`src/rtl/score_row_reducer.sv`:
```
// Row reducer: signed max, first argmax, saturating count and overflow per row of scores.
// Latency: result valid one cycle after the beat carrying last_in is accepted.
// Backpressure: while a result waits, rdy_out follows rdy_in, so the next row's first beat can be accepted only as the result is consumed.
//
// Ports:
//   clk, rst                 - rising-edge clock, asynchronous active-low reset
//   vld_in/rdy_out           - upstream handshake; score_in (signed), last_in mark the row end
//   vld_out/rdy_in           - downstream handshake for the row result
//   max_out, argmax_out      - signed row maximum and zero-based index of its first occurrence
//   count_out, ovf_out       - saturating element count and "row exceeded 2^CNT_W-1 elements"
module score_row_reducer #(
  parameter int DATA_W = 16,
  parameter int CNT_W  = 8
) (
  input  logic              clk,
  input  logic              rst,
  input  logic              vld_in,
  output logic              rdy_out,
  input  logic [DATA_W-1:0] score_in,
  input  logic              last_in,
  output logic              vld_out,
  input  logic              rdy_in,
  output logic [DATA_W-1:0] max_out,
  output logic [CNT_W-1:0]  argmax_out,
  output logic [CNT_W-1:0]  count_out,
  output logic              ovf_out
);

  typedef enum logic {ACCUM, EMIT} state_t;

  localparam logic [CNT_W-1:0] CNT_MAX = '1;

  state_t state, state_nxt;

  // Running accumulator for the row in progress; acc_cnt == 0 means no beat yet.
  logic [DATA_W-1:0] acc_max;
  logic [CNT_W-1:0]  acc_arg;
  logic [CNT_W-1:0]  acc_cnt;
  logic              acc_ovf;

  // Accumulator value after folding in the current beat.
  logic [DATA_W-1:0] nxt_max;
  logic [CNT_W-1:0]  nxt_arg;
  logic [CNT_W-1:0]  nxt_cnt;
  logic              nxt_ovf;

  logic beat;

  // Kept independent of rdy_out to avoid a combinational loop through the FSM block.
  assign beat = vld_in && ((state == ACCUM) || rdy_in);

  always_ff @(posedge clk or negedge rst) begin
    if (!rst) state <= ACCUM;
    else      state <= state_nxt;
  end

  always_comb begin
    state_nxt = state;
    vld_out   = 1'b0;
    rdy_out   = 1'b1;
    case (state)
      ACCUM: begin
        if (vld_in && last_in) state_nxt = EMIT;
      end
      EMIT: begin
        vld_out = 1'b1;
        rdy_out = rdy_in;
        // A consumed result either hands over to a fresh row, or, when the
        // accepted beat is itself a one-beat row, stays in EMIT with that result.
        if (rdy_in) begin
          if (vld_in && last_in) state_nxt = EMIT;
          else                   state_nxt = ACCUM;
        end
      end
      default: state_nxt = ACCUM;
    endcase
  end

  always_comb begin
    nxt_max = acc_max;
    nxt_arg = acc_arg;
    nxt_cnt = acc_cnt;
    nxt_ovf = acc_ovf;
    if (acc_cnt == '0) begin
      nxt_max = score_in;
      nxt_arg = '0;
      nxt_cnt = CNT_W'(1);
      nxt_ovf = 1'b0;
    end else begin
      if (acc_cnt == CNT_MAX) nxt_ovf = 1'b1;
      else                    nxt_cnt = acc_cnt + CNT_W'(1);
      // Strict compare keeps the earliest index on ties. Once saturated the
      // pre-increment count is pinned at CNT_MAX, which is the index to report.
      if ($signed(score_in) > $signed(acc_max)) begin
        nxt_max = score_in;
        nxt_arg = acc_cnt;
      end
    end
  end

  always_ff @(posedge clk or negedge rst) begin
    if (!rst) begin
      acc_max    <= '0;
      acc_arg    <= '0;
      acc_cnt    <= '0;
      acc_ovf    <= 1'b0;
      max_out    <= '0;
      argmax_out <= '0;
      count_out  <= '0;
      ovf_out    <= 1'b0;
    end else if (beat) begin
      if (last_in) begin
        max_out    <= nxt_max;
        argmax_out <= nxt_arg;
        count_out  <= nxt_cnt;
        ovf_out    <= nxt_ovf;
        acc_max    <= '0;
        acc_arg    <= '0;
        acc_cnt    <= '0;
        acc_ovf    <= 1'b0;
      end else begin
        acc_max <= nxt_max;
        acc_arg <= nxt_arg;
        acc_cnt <= nxt_cnt;
        acc_ovf <= nxt_ovf;
      end
    end
  end

endmodule

```
`config.mk`:
```
export PLATFORM = ihp-sg13g2
export DESIGN_NAME = score_row_reducer
export DESIGN_NICKNAME = d
export VERILOG_FILES = /design/src/rtl/score_row_reducer.sv
export SDC_FILE = /design/constraint.sdc
export NUM_CORES = 1
export LEC_CHECK = 0
export BUFFER_PORTS_ARGS = -buffer_cell sg13g2_buf_2
export CORE_MARGIN = 25
export CORE_UTILIZATION = 41
export DETAILED_ROUTE_END_ITERATION = 10
export MAX_ROUTING_LAYER = Metal4
export PLACE_DENSITY = 0.57
export SYNTH_ARGS = -nofsm -noshare
export SYNTH_HDL_FRONTEND = slang
export SYNTH_SLANG_ARGS = --single-unit
```
`constraint.sdc`:
```
create_clock -name clk -period 2.5 [get_ports clk]
set_input_delay 0.125 -clock clk [delete_from_list [all_inputs] [get_ports clk]]
set_output_delay 0.125 -clock clk [all_outputs]
set_load 0.1 [all_outputs]
```
==> metrics.cfg, run 1 <==
[outcome]
status=complete, but fails checks
violations=max-fanout violations

[pwr]
p_per_area_nw_per_um2=466
p_leak_uw=0.652
ir_worst_vdd_uv=5800

[clock_network]
clkTransAtPathRegs_ns=0.03
cts_sinks=67
holdBufCountCts=2
numCtsBuffers=17
cts_max_path_buffers=2
cts_tree=done
clock_latency_ns=0.34
htree_num_levels=4
ctsRootBufferMaster=buf_4
cts_setup_buffers=0
ctsResizeCount=0

[setup_path]
startpoint_type=flop
crit_required_ns=2.72
worstSetupEndpointType=flop
path_class=reg2reg
worstPathArrival_ns=2.01
path_max_fanout=7

[logic_synthesis]
yosysTopAreaCell=dfrbpq_1
yosysTopAreaCellShare=0.422
ys_top_cells_by_count=dfrbpq_1, nand3_1, o21ai_1
synth_nets=553
synth_warnings=1
syn-cell-area_um2=7780
synth_cell_types=33
synthMostInstantiatedCell=dfrbpq_1
yosys-top-cells-area=dfrbpq_1, nand3_1, o21ai_1
netlist_instances=532
yosysSeqAreaShare=0.422
ys_ff_latch=67
syn_area_per_cell_um2=14.6
synthFlopType=dfrbpq_1

[timing]
skew_ns=0.0145
drv_slew=0
maxSlewHeadroom=0.880
period_minus_slack_ns=1.79
period_share=0.717
layout_setup_ws_ns=0.707
rsz0062_at_grt=false
fin_tns_setup_ns=0
drv_fanout=1
worstMarginPinSlew_ns=0.300
max_freq_ghz=0.558
setup_viol=0
hold_violations=0

[placed_design]
portBuffers=55
hpwl_mm=13.2
gp_congestion=0.574
dp_slack_ns=0.740

[min_path]
hold_path_class=in2reg

[cells_and_area]
syn2layout_area_growth_pct=12.4
nNetsFinal=647
drive_above_1_share=0.129
diodes=0

[die]
die_area_um2=35300
io_pins=56
start_util=0.417
row_count=36
nWellTaps=0
coreArea_um2=18700
fp.dieH_um=188
die_width_um=188

[route]
drt_first_iter_violations=242
wl_metal4_um=619
vias_per_cell=6.34
drcViolationCount=0
drtAntennaViolNets=0
post_drt_wl_per_cell_um=26.6
dr_wl_metal3_mm=7.21
drt-total-wl_mm=17.0
wl_metal2_mm=9.13
dr_total_vias=4039
first_pass_iters=4

[global_routing]
overflow=0
grt_pass1_wl_mm=27.3
grt_antenna_before_repair=0
grt_pass1_vias=4224
grtUsageTotal=0.0909
grt_max_degree=17

[flow_run]
maxCapViolations=0

cells by family (layout without fill, tap and decap cells):
kind of cell / after synthesis / count (layout) / share of synthesized area
AOI/OAI and AO/OA: 99 / 99 / 0.124
xor gates and xnor gates: 12 / 12 / 0.0224
buffers and inverters: 64 / 169 / 0.0849
DFF: 67 / 67 / 0.422
muxes: 4 / 4 / 0.00933
and+or+nand+nor: 286 / 286 / 0.337
final cells by class:
class	count	area (um^2)
clock inverters	13	70.8
fillers	1202	9930
inverters	11	59.9
multi-input cells	401	3840
clock buffers	17	392
repair buffers	128	1100
flip-flops and latches	67	3280
worst max-delay path, stage by stage (launching register included):
cell	delay, ns
dfrbpq_1	0.23
nand2b_1	0.11
nand4_1	0.16
a21o_1	0.15
a221oi_1	0.19
nand4_1	0.29
buf_1	0.20
buf_1	0.16
nand4_1	0.09
nand3_1	0.09
placed cells by master, fill, tap and decap left out, drive strengths merged, types with 8 or more instances in the layout:
master,synthesis,final
a21o,14,14
a21oi,19,19
and2,35,35
and3,10,10
buf,53,137
dfrbpq,67,67
dlygate4sd3,0,8
inv,11,24
nand2,60,60
nand2b,10,10
nand3,62,62
nand4,37,37
nor2,20,20
nor2b,30,30
nor3,11,11
o21ai,61,61
xor2,8,8
worst paths after layout:
| kind | startpoint | endpoint | slack, ns | cells after the start |
|---|---|---|---|---|
| setup reg to reg | acc_max[2] | max_out[7] | 0.71 | 9 |
| setup / recovery | acc_max[2] | max_out[7] | 0.71 | 9 |
| max in group asynchronous | rst | count_out[0] | 1.35 | 5 |
| hold reg to reg | ovf_out | ovf_out | 0.29 | 2 |
| min in group asynchronous | rst | acc_max[5] | 0.38 | 2 |
| hold / removal | score_in[4] | max_out[4] | 0.02 | 3 |
power breakdown:
part	internal [uW]	switching, uW
sequential	1790	133
combinational	366	959
clock	498	326
state kept, by name, summed over array words and instances (netlist names):
name	count
acc_arg	8
acc_max	16
max_out	16
ovf_out	1
acc_ovf	1
acc_cnt	8
argmax_out	8
count_out	8
state	1
routing by layer:
metal / GRT usage / vias to the layer above / part of all wire
Metal1: - / 2096 / -
Metal5: - / - / 0
Metal2: 0.168 / 1844 / 0.54
Metal4: 0.00323 / 0 / 0.036
Metal3: 0.0991 / 99 / 0.42
through the flow:
step	hold WS (ns)	cells	util	power [uW]	area, um^2
after floorplan	0.222	532	-	3060	7780
after global placement	0.274	599	0.436	3250	8150
after detailed placement	0.281	599	0.436	3260	8150
after CTS	0.00158	631	0.463	4100	8650
after global routing	0.00202	637	0.468	4270	8750
final	0.0187	637	0.468	4080	8750
Note: power is estimated with default switching activity, not from simulation.
==> inputs of run 2 (changes only) <==
--- a/config.mk
+++ b/config.mk
@@ -10,7 +10,7 @@
 export CORE_UTILIZATION = 41
 export DETAILED_ROUTE_END_ITERATION = 10
 export MAX_ROUTING_LAYER = Metal4
-export PLACE_DENSITY = 0.57
+export PLACE_DENSITY = 0.59
 export SYNTH_ARGS = -nofsm -noshare
 export SYNTH_HDL_FRONTEND = slang
 export SYNTH_SLANG_ARGS = --single-unit
==> constraint.sdc (replaced) <==
create_clock -name clk -period 1.5 [get_ports clk]
set_input_delay 0.075 -clock clk [delete_from_list [all_inputs] [get_ports clk]]
set_output_delay 0.075 -clock clk [all_outputs]
set_load 0.1 [all_outputs]
==> run 2 against run 1 <==
The run ends with max-fanout violations, negative setup slack unresolved; register-to-register slack worse by 0.72 ns; hold slack better by 0.058 ns; first-iteration DRC count up 21%; total power grew 81%; setup slack worse by 0.72 ns; via count grew 9.4%; die area is the same; clock power is 72% higher; cell count increased by 10%; clock skew decreased by 0.0093 ns; critical path type unchanged; largest cell class unchanged; highest routed layer unchanged.
==> metrics.cfg, run 2 (synthesized netlist as in run 1, its figures left out) <==
[timing]
setup_viol=10  ; +10
hold_violations=0  ; unchanged
drv_fanout=1  ; unchanged
rsz0062_at_grt=true
layout_setup_ws_ns=-0.0127  ; -0.720 ns
period_minus_slack_ns=1.51  ; -0.280 ns
max_freq_ghz=0.661  ; +19%
skew_ns=0.00511  ; -0.00934 ns
maxSlewHeadroom=0.881  ; +0.00122
drv_slew=0  ; unchanged
worstMarginPinSlew_ns=0.297  ; -0.00306 ns
period_share=1.01  ; +0.291

[min_path]
hold_path_class=in2async

[setup_path]
path_max_fanout=7  ; unchanged
crit_required_ns=1.71  ; -1.01 ns
critPathTopFamily=simple AND/OR/NAND/NOR gates
max_stage_delay_ns=0.20  ; -0.09 ns
path_class=reg2reg
worstSetupEndpointType=flop
worstPathArrival_ns=1.72  ; -0.29 ns
cp_cell_sequence=nand2b_1, nand4_1, a21o_1, a221oi_1, nand4_1, buf_2, buf_8, buf_1, nand4_1, nand3_1
startpoint_type=flop
cp_common_cell=nand4_1
critPathSlowestCell=dfrbpq_2
path_buf_inv=3  ; +1

[cells_and_area]
reg_top3=acc_max (16), max_out (16)
drive_above_1_share=0.186  ; +0.0576
syn2layout_area_growth_pct=25.2
nNetsFinal=711  ; +9.9%
layout_commonest_cell=buf_1
final_cell_count_no_fill=703  ; +10%
diodes=0  ; unchanged
utilization=0.522  ; +0.0533
stdcell_area_um2=9740  ; +11%
final_cell_mix=buf_1, buf_2, dfrbpq_1, nand3_1, o21ai_1

[pwr]
p_leak_uw=0.624  ; -4.2%
p_sw_uw=2520  ; +78%
ir_worst_vdd_uv=14600  ; +150%
p_int_uw=4870  ; +83%
p_per_area_nw_per_um2=759  ; +63%
p_clk_frac=0.192  ; -0.010
pwr-share-seq=0.430  ; -0.043
comb_power_share=0.378  ; +0.053
sw_frac_of_total=0.341  ; -0.00646

[die]
row_count=36  ; unchanged
coreArea_um2=18700  ; unchanged
nWellTaps=0  ; unchanged
start_util=0.417  ; unchanged
fp.dieH_um=188  ; unchanged
die_width_um=188  ; unchanged
die_area_um2=35300  ; unchanged
io_pins=56  ; unchanged

[clock_network]
ctsRootBufferMaster=buf_4
cts_max_path_buffers=2  ; unchanged
numCtsBuffers=17  ; unchanged
cts_tree=done
cts_sinks=67  ; unchanged
htree_num_levels=4  ; unchanged
clkTransAtPathRegs_ns=0.04  ; about the same
clock_latency_ns=0.35  ; about the same

[route]
drtAntennaViolNets=0  ; unchanged
first_pass_iters=5  ; +1
vias_per_cell=6.29  ; -0.84%
drcViolationCount=0  ; unchanged
drt_first_iter_violations=293  ; +21%
dr_total_vias=4420  ; +9.4%
post_drt_wl_per_cell_um=26.3  ; -1.4%
drt-total-wl_mm=18.5  ; +8.8%

[flow_run]
maxCapViolations=0  ; unchanged

[global_routing]
grtUsageTotal=0.0984  ; +0.00749
grt_antenna_before_repair=0  ; unchanged
overflow=0  ; unchanged
grt_pass1_wl_mm=29.0  ; +6.0%
grt_pass1_vias=4412  ; +4.5%
grt_max_degree=17  ; unchanged

[placed_design]
dpl-instance-area_um2=8580  ; +5.2%
hpwl_mm=13.9  ; +5.1%
dp_cells=635  ; +6.0%
dp_slack_ns=-0.0710  ; -0.811 ns
portBuffers=55  ; unchanged
gp_congestion=0.580  ; +1.1%

[outcome]
violations=max-fanout violations, negative setup slack
status=complete, but fails checks

-- run 2: repair_timing --
item                                    in CTS  in global routing
pin swaps                                    4                 55
endpoints found under the setup margin      40                 47
resized for setup                            4                 32
hold endpoints to repair                    17                  0
hold buffers                                17                  0
setup buffers                                4                 19
-- run 2: final timing paths --
path / depth (start not counted) / end / slack (ns) / start
min: 2 / acc_cnt[2] / 0.08 / rst
max in group asynchronous: 3 / max_out[14] / 1.03 / rst
max: 10 / acc_max[4] / -0.01 / acc_max[2]
min in group clk: 4 / max_out[2] / 0.08 / score_in[2]
min reg2reg: 2 / acc_ovf / 0.29 / acc_ovf
max reg2reg: 10 / acc_max[4] / -0.01 / acc_max[2]
-- run 2: layout make-up --
type,count,area (um^2)
Clock buffer,19,406
Inverter,11,59.9
Timing Repair Buffer,192,2030
Multi-Input combinational cell,401,3890
Fill cell,1071,8940
Clock inverter,13,70.8
Sequential cell,67,3290
-- run 2: through the flow --
stage / hold slack (ns) / TNS, ns / total power (uW)
after floorplan: 0.172 / -8.85 / 5120
after global placement: 0.265 / -0.0157 / 5630
after detailed placement: 0.266 / -1.34 / 5660
after CTS: 0.0550 / 0 / 7140
after global routing: 0.0553 / -1.92 / 7740
final: 0.0770 / -0.0564 / 7390
-- run 2: power by group through the flow --
stage | sequential (uW) | combinational (uW) | clock, uW
CTS | 3170 | 2520 | 1450
finish | 3180 | 2800 | 1420
floorplan | 3920 | 1200 | 0
global route | 3210 | 2980 | 1540
global placement | 3190 | 2450 | 0
detailed placement | 3200 | 2460 | 0
-- run 2: metal layers --
layer | track usage | vias up | wire length (um)
Metal5 | - | - | 0
Metal4 | 0.00124 | 0 | 648
Metal3 | 0.109 | 131 | 7940
Metal2 | 0.182 | 2048 | 9870
Metal1 | - | 2241 | -
==> inputs of run 3 (changes only) <==
--- a/config.mk
+++ b/config.mk
@@ -6,11 +6,13 @@
 export NUM_CORES = 1
 export LEC_CHECK = 0
 export BUFFER_PORTS_ARGS = -buffer_cell sg13g2_buf_2
+export CELL_PAD_IN_SITES_DETAIL_PLACEMENT = 0
+export CELL_PAD_IN_SITES_GLOBAL_PLACEMENT = 1
 export CORE_MARGIN = 25
 export CORE_UTILIZATION = 41
 export DETAILED_ROUTE_END_ITERATION = 10
 export MAX_ROUTING_LAYER = Metal4
-export PLACE_DENSITY = 0.59
+export PLACE_DENSITY = 0.74
 export SYNTH_ARGS = -nofsm -noshare
 export SYNTH_HDL_FRONTEND = slang
 export SYNTH_SLANG_ARGS = --single-unit
==> run 3 against run 2 <==
The run still ends with max-fanout violations, negative setup slack unresolved; utilization fell by 1.0 points; sequential power about the same; count of clock-buffer cells in the layout is the same; non-clock buffer count down 14; total power decreased by 2.7%; via count down 3.0%; register-to-register slack got worse by 0.05 ns; critical path type unchanged; largest power group unchanged.
==> metrics.cfg, run 3 (synthesized netlist as in run 1, its figures left out) <==
[outcome]
status=complete, but fails checks
violations=max-fanout violations, negative setup slack

[cells_and_area]
nNetsFinal=697  ; -2.0%
final_cell_count_no_fill=689  ; -2.0%
fillers=1114  ; +4.0%
syn2layout_area_growth_pct=22.7
area.sequential_um2=3290  ; +0.11%
diodes=0  ; unchanged
final_cell_mix=buf_2, buf_1, nand3_1, o21ai_1, dfrbpq_1
layout_commonest_cell=buf_2
drive_above_1_share=0.192  ; +0.00524
stdcell_area_um2=9550  ; -2.0%
reg_top3=acc_max (16), max_out (16)
multi_input_area_um2=3860  ; -0.61%

[clock_network]
ctsRootBufferMaster=buf_4
cts_max_path_buffers=2  ; unchanged
htree_num_levels=4  ; unchanged
cts_tree=done
clock_latency_ns=0.34  ; about the same
cts_sinks=67  ; unchanged
clkTransAtPathRegs_ns=0.04  ; about the same
numCtsBuffers=17  ; unchanged

[setup_path]
path_class=reg2reg
crit_required_ns=1.71  ; about the same
startpoint_type=flop
worstPathArrival_ns=1.77  ; +0.05 ns
path_max_fanout=5  ; -2
worstSetupEndpointType=flop

[route]
vias_per_cell=6.22  ; -1.0%
drt-total-wl_mm=17.9  ; -2.8%
drcViolationCount=0  ; unchanged
post_drt_wl_per_cell_um=26.0  ; -0.79%
dr_total_vias=4288  ; -3.0%
drtAntennaViolNets=0  ; unchanged
first_pass_iters=5  ; unchanged
drt_first_iter_violations=238  ; -19%

[flow_run]
maxCapViolations=0  ; unchanged

[global_routing]
grt_antenna_before_repair=0  ; unchanged
grt_pass1_vias=4311  ; -2.3%
grt_max_degree=17  ; unchanged
grtUsageTotal=0.0943  ; -0.00412
grt_pass1_wl_mm=28.2  ; -2.5%
overflow=0  ; unchanged

[die]
coreArea_um2=18700  ; unchanged
row_count=36  ; unchanged
start_util=0.417  ; unchanged
io_pins=56  ; unchanged
die_width_um=188  ; unchanged
nWellTaps=0  ; unchanged
fp.dieH_um=188  ; unchanged
die_area_um2=35300  ; unchanged

[timing]
layout_setup_ws_ns=-0.0614  ; -0.0487 ns
period_share=1.04  ; +0.0324
skew_ns=0.00293  ; -0.00218 ns
drv_fanout=1  ; unchanged
maxSlewHeadroom=0.883  ; +0.00172
rsz0062_at_grt=true
worstMarginPinSlew_ns=0.293  ; -0.00430 ns
max_freq_ghz=0.640  ; -3.1%
setup_viol=46  ; +36
period_minus_slack_ns=1.56  ; +0.0487 ns
fin_tns_setup_ns=-1.25  ; -1.20 ns
hold_violations=0  ; unchanged
drv_slew=0  ; unchanged

[pwr]
p_per_area_nw_per_um2=753  ; -0.75%
p_leak_uw=0.624  ; about the same
ir_worst_vdd_uv=34000  ; +130%

[placed_design]
dpl-instance-area_um2=8490  ; -1.0%
dp_slack_ns=-0.0478  ; +0.0232 ns
dp_cells=624  ; -1.7%
portBuffers=55  ; unchanged
hpwl_mm=13.5  ; -2.9%
gp_congestion=0.580  ; about the same

[min_path]
hold_path_class=in2reg

-- run 3: metrics by stage --
stage                util  hold WS [ns]  power, uW
floorplan               -         0.172       5120
global route        0.511        0.0202       7510
CTS                 0.498        0.0198       7060
finish              0.511        0.0238       7190
detailed placement  0.455         0.269       5580
global placement    0.455         0.262       5540
-- run 3: power by group --
part           total, uW  switching (uW)  internal, uW
registers           3180             188          3000
logic               2600            1720           880
clock network       1410             562           845
total               7190            2470          4720
-- run 3: final timing paths --
| path | start | to | slack (ns) | cells past startpoint |
|---|---|---|---|---|
| max | acc_max[2] | max_out[5] | -0.06 | 9 |
| min | last_in | acc_max[4] | 0.02 | 4 |
| max reg2reg | acc_max[2] | max_out[5] | -0.06 | 9 |
| min reg2reg | max_out[15] | max_out[15] | 0.29 | 2 |
| max in group asynchronous | rst | count_out[0] | 0.66 | 4 |
| min in group asynchronous | rst | max_out[4] | 0.35 | 2 |
-- run 3: layout make-up --
| class | count | area share |
|---|---|---|
| clock buffers | 19 | 0.0426 |
| clock inverters | 13 | 0.00741 |
| repair buffers | 178 | 0.194 |
| inverters | 11 | 0.00627 |
| flip-flops and latches | 67 | 0.345 |
| multi-input cells | 401 | 0.405 |
-- run 3: metal layers --
layer	vias up	routed length, um	GRT usage
Metal1	2202	-	-
Metal2	1946	9790	0.181
Metal3	140	7300	0.0987
Metal4	0	858	0.00224
Metal5	-	0	-
-- run 3: repair_timing --
action / CTS / global route
hold endpoints to repair: 22 / 0
hold buffers: 17 / 0
setup buffers: 3 / 13
gates cloned: 0 / 0
resized for setup: 4 / 25
pin swaps: 6 / 54
endpoints found under the setup margin: 29 / 55
-- run 3: worst max-delay path, stage by stage (launching register included) --
cell      delay (ns)
dfrbpq_2        0.20
nand2b_1        0.09
nand4_1         0.17
a21o_1          0.17
a221oi_1        0.20
nand4_1         0.21
buf_4           0.15
buf_2           0.10
nand4_1         0.06
nand3_1         0.08
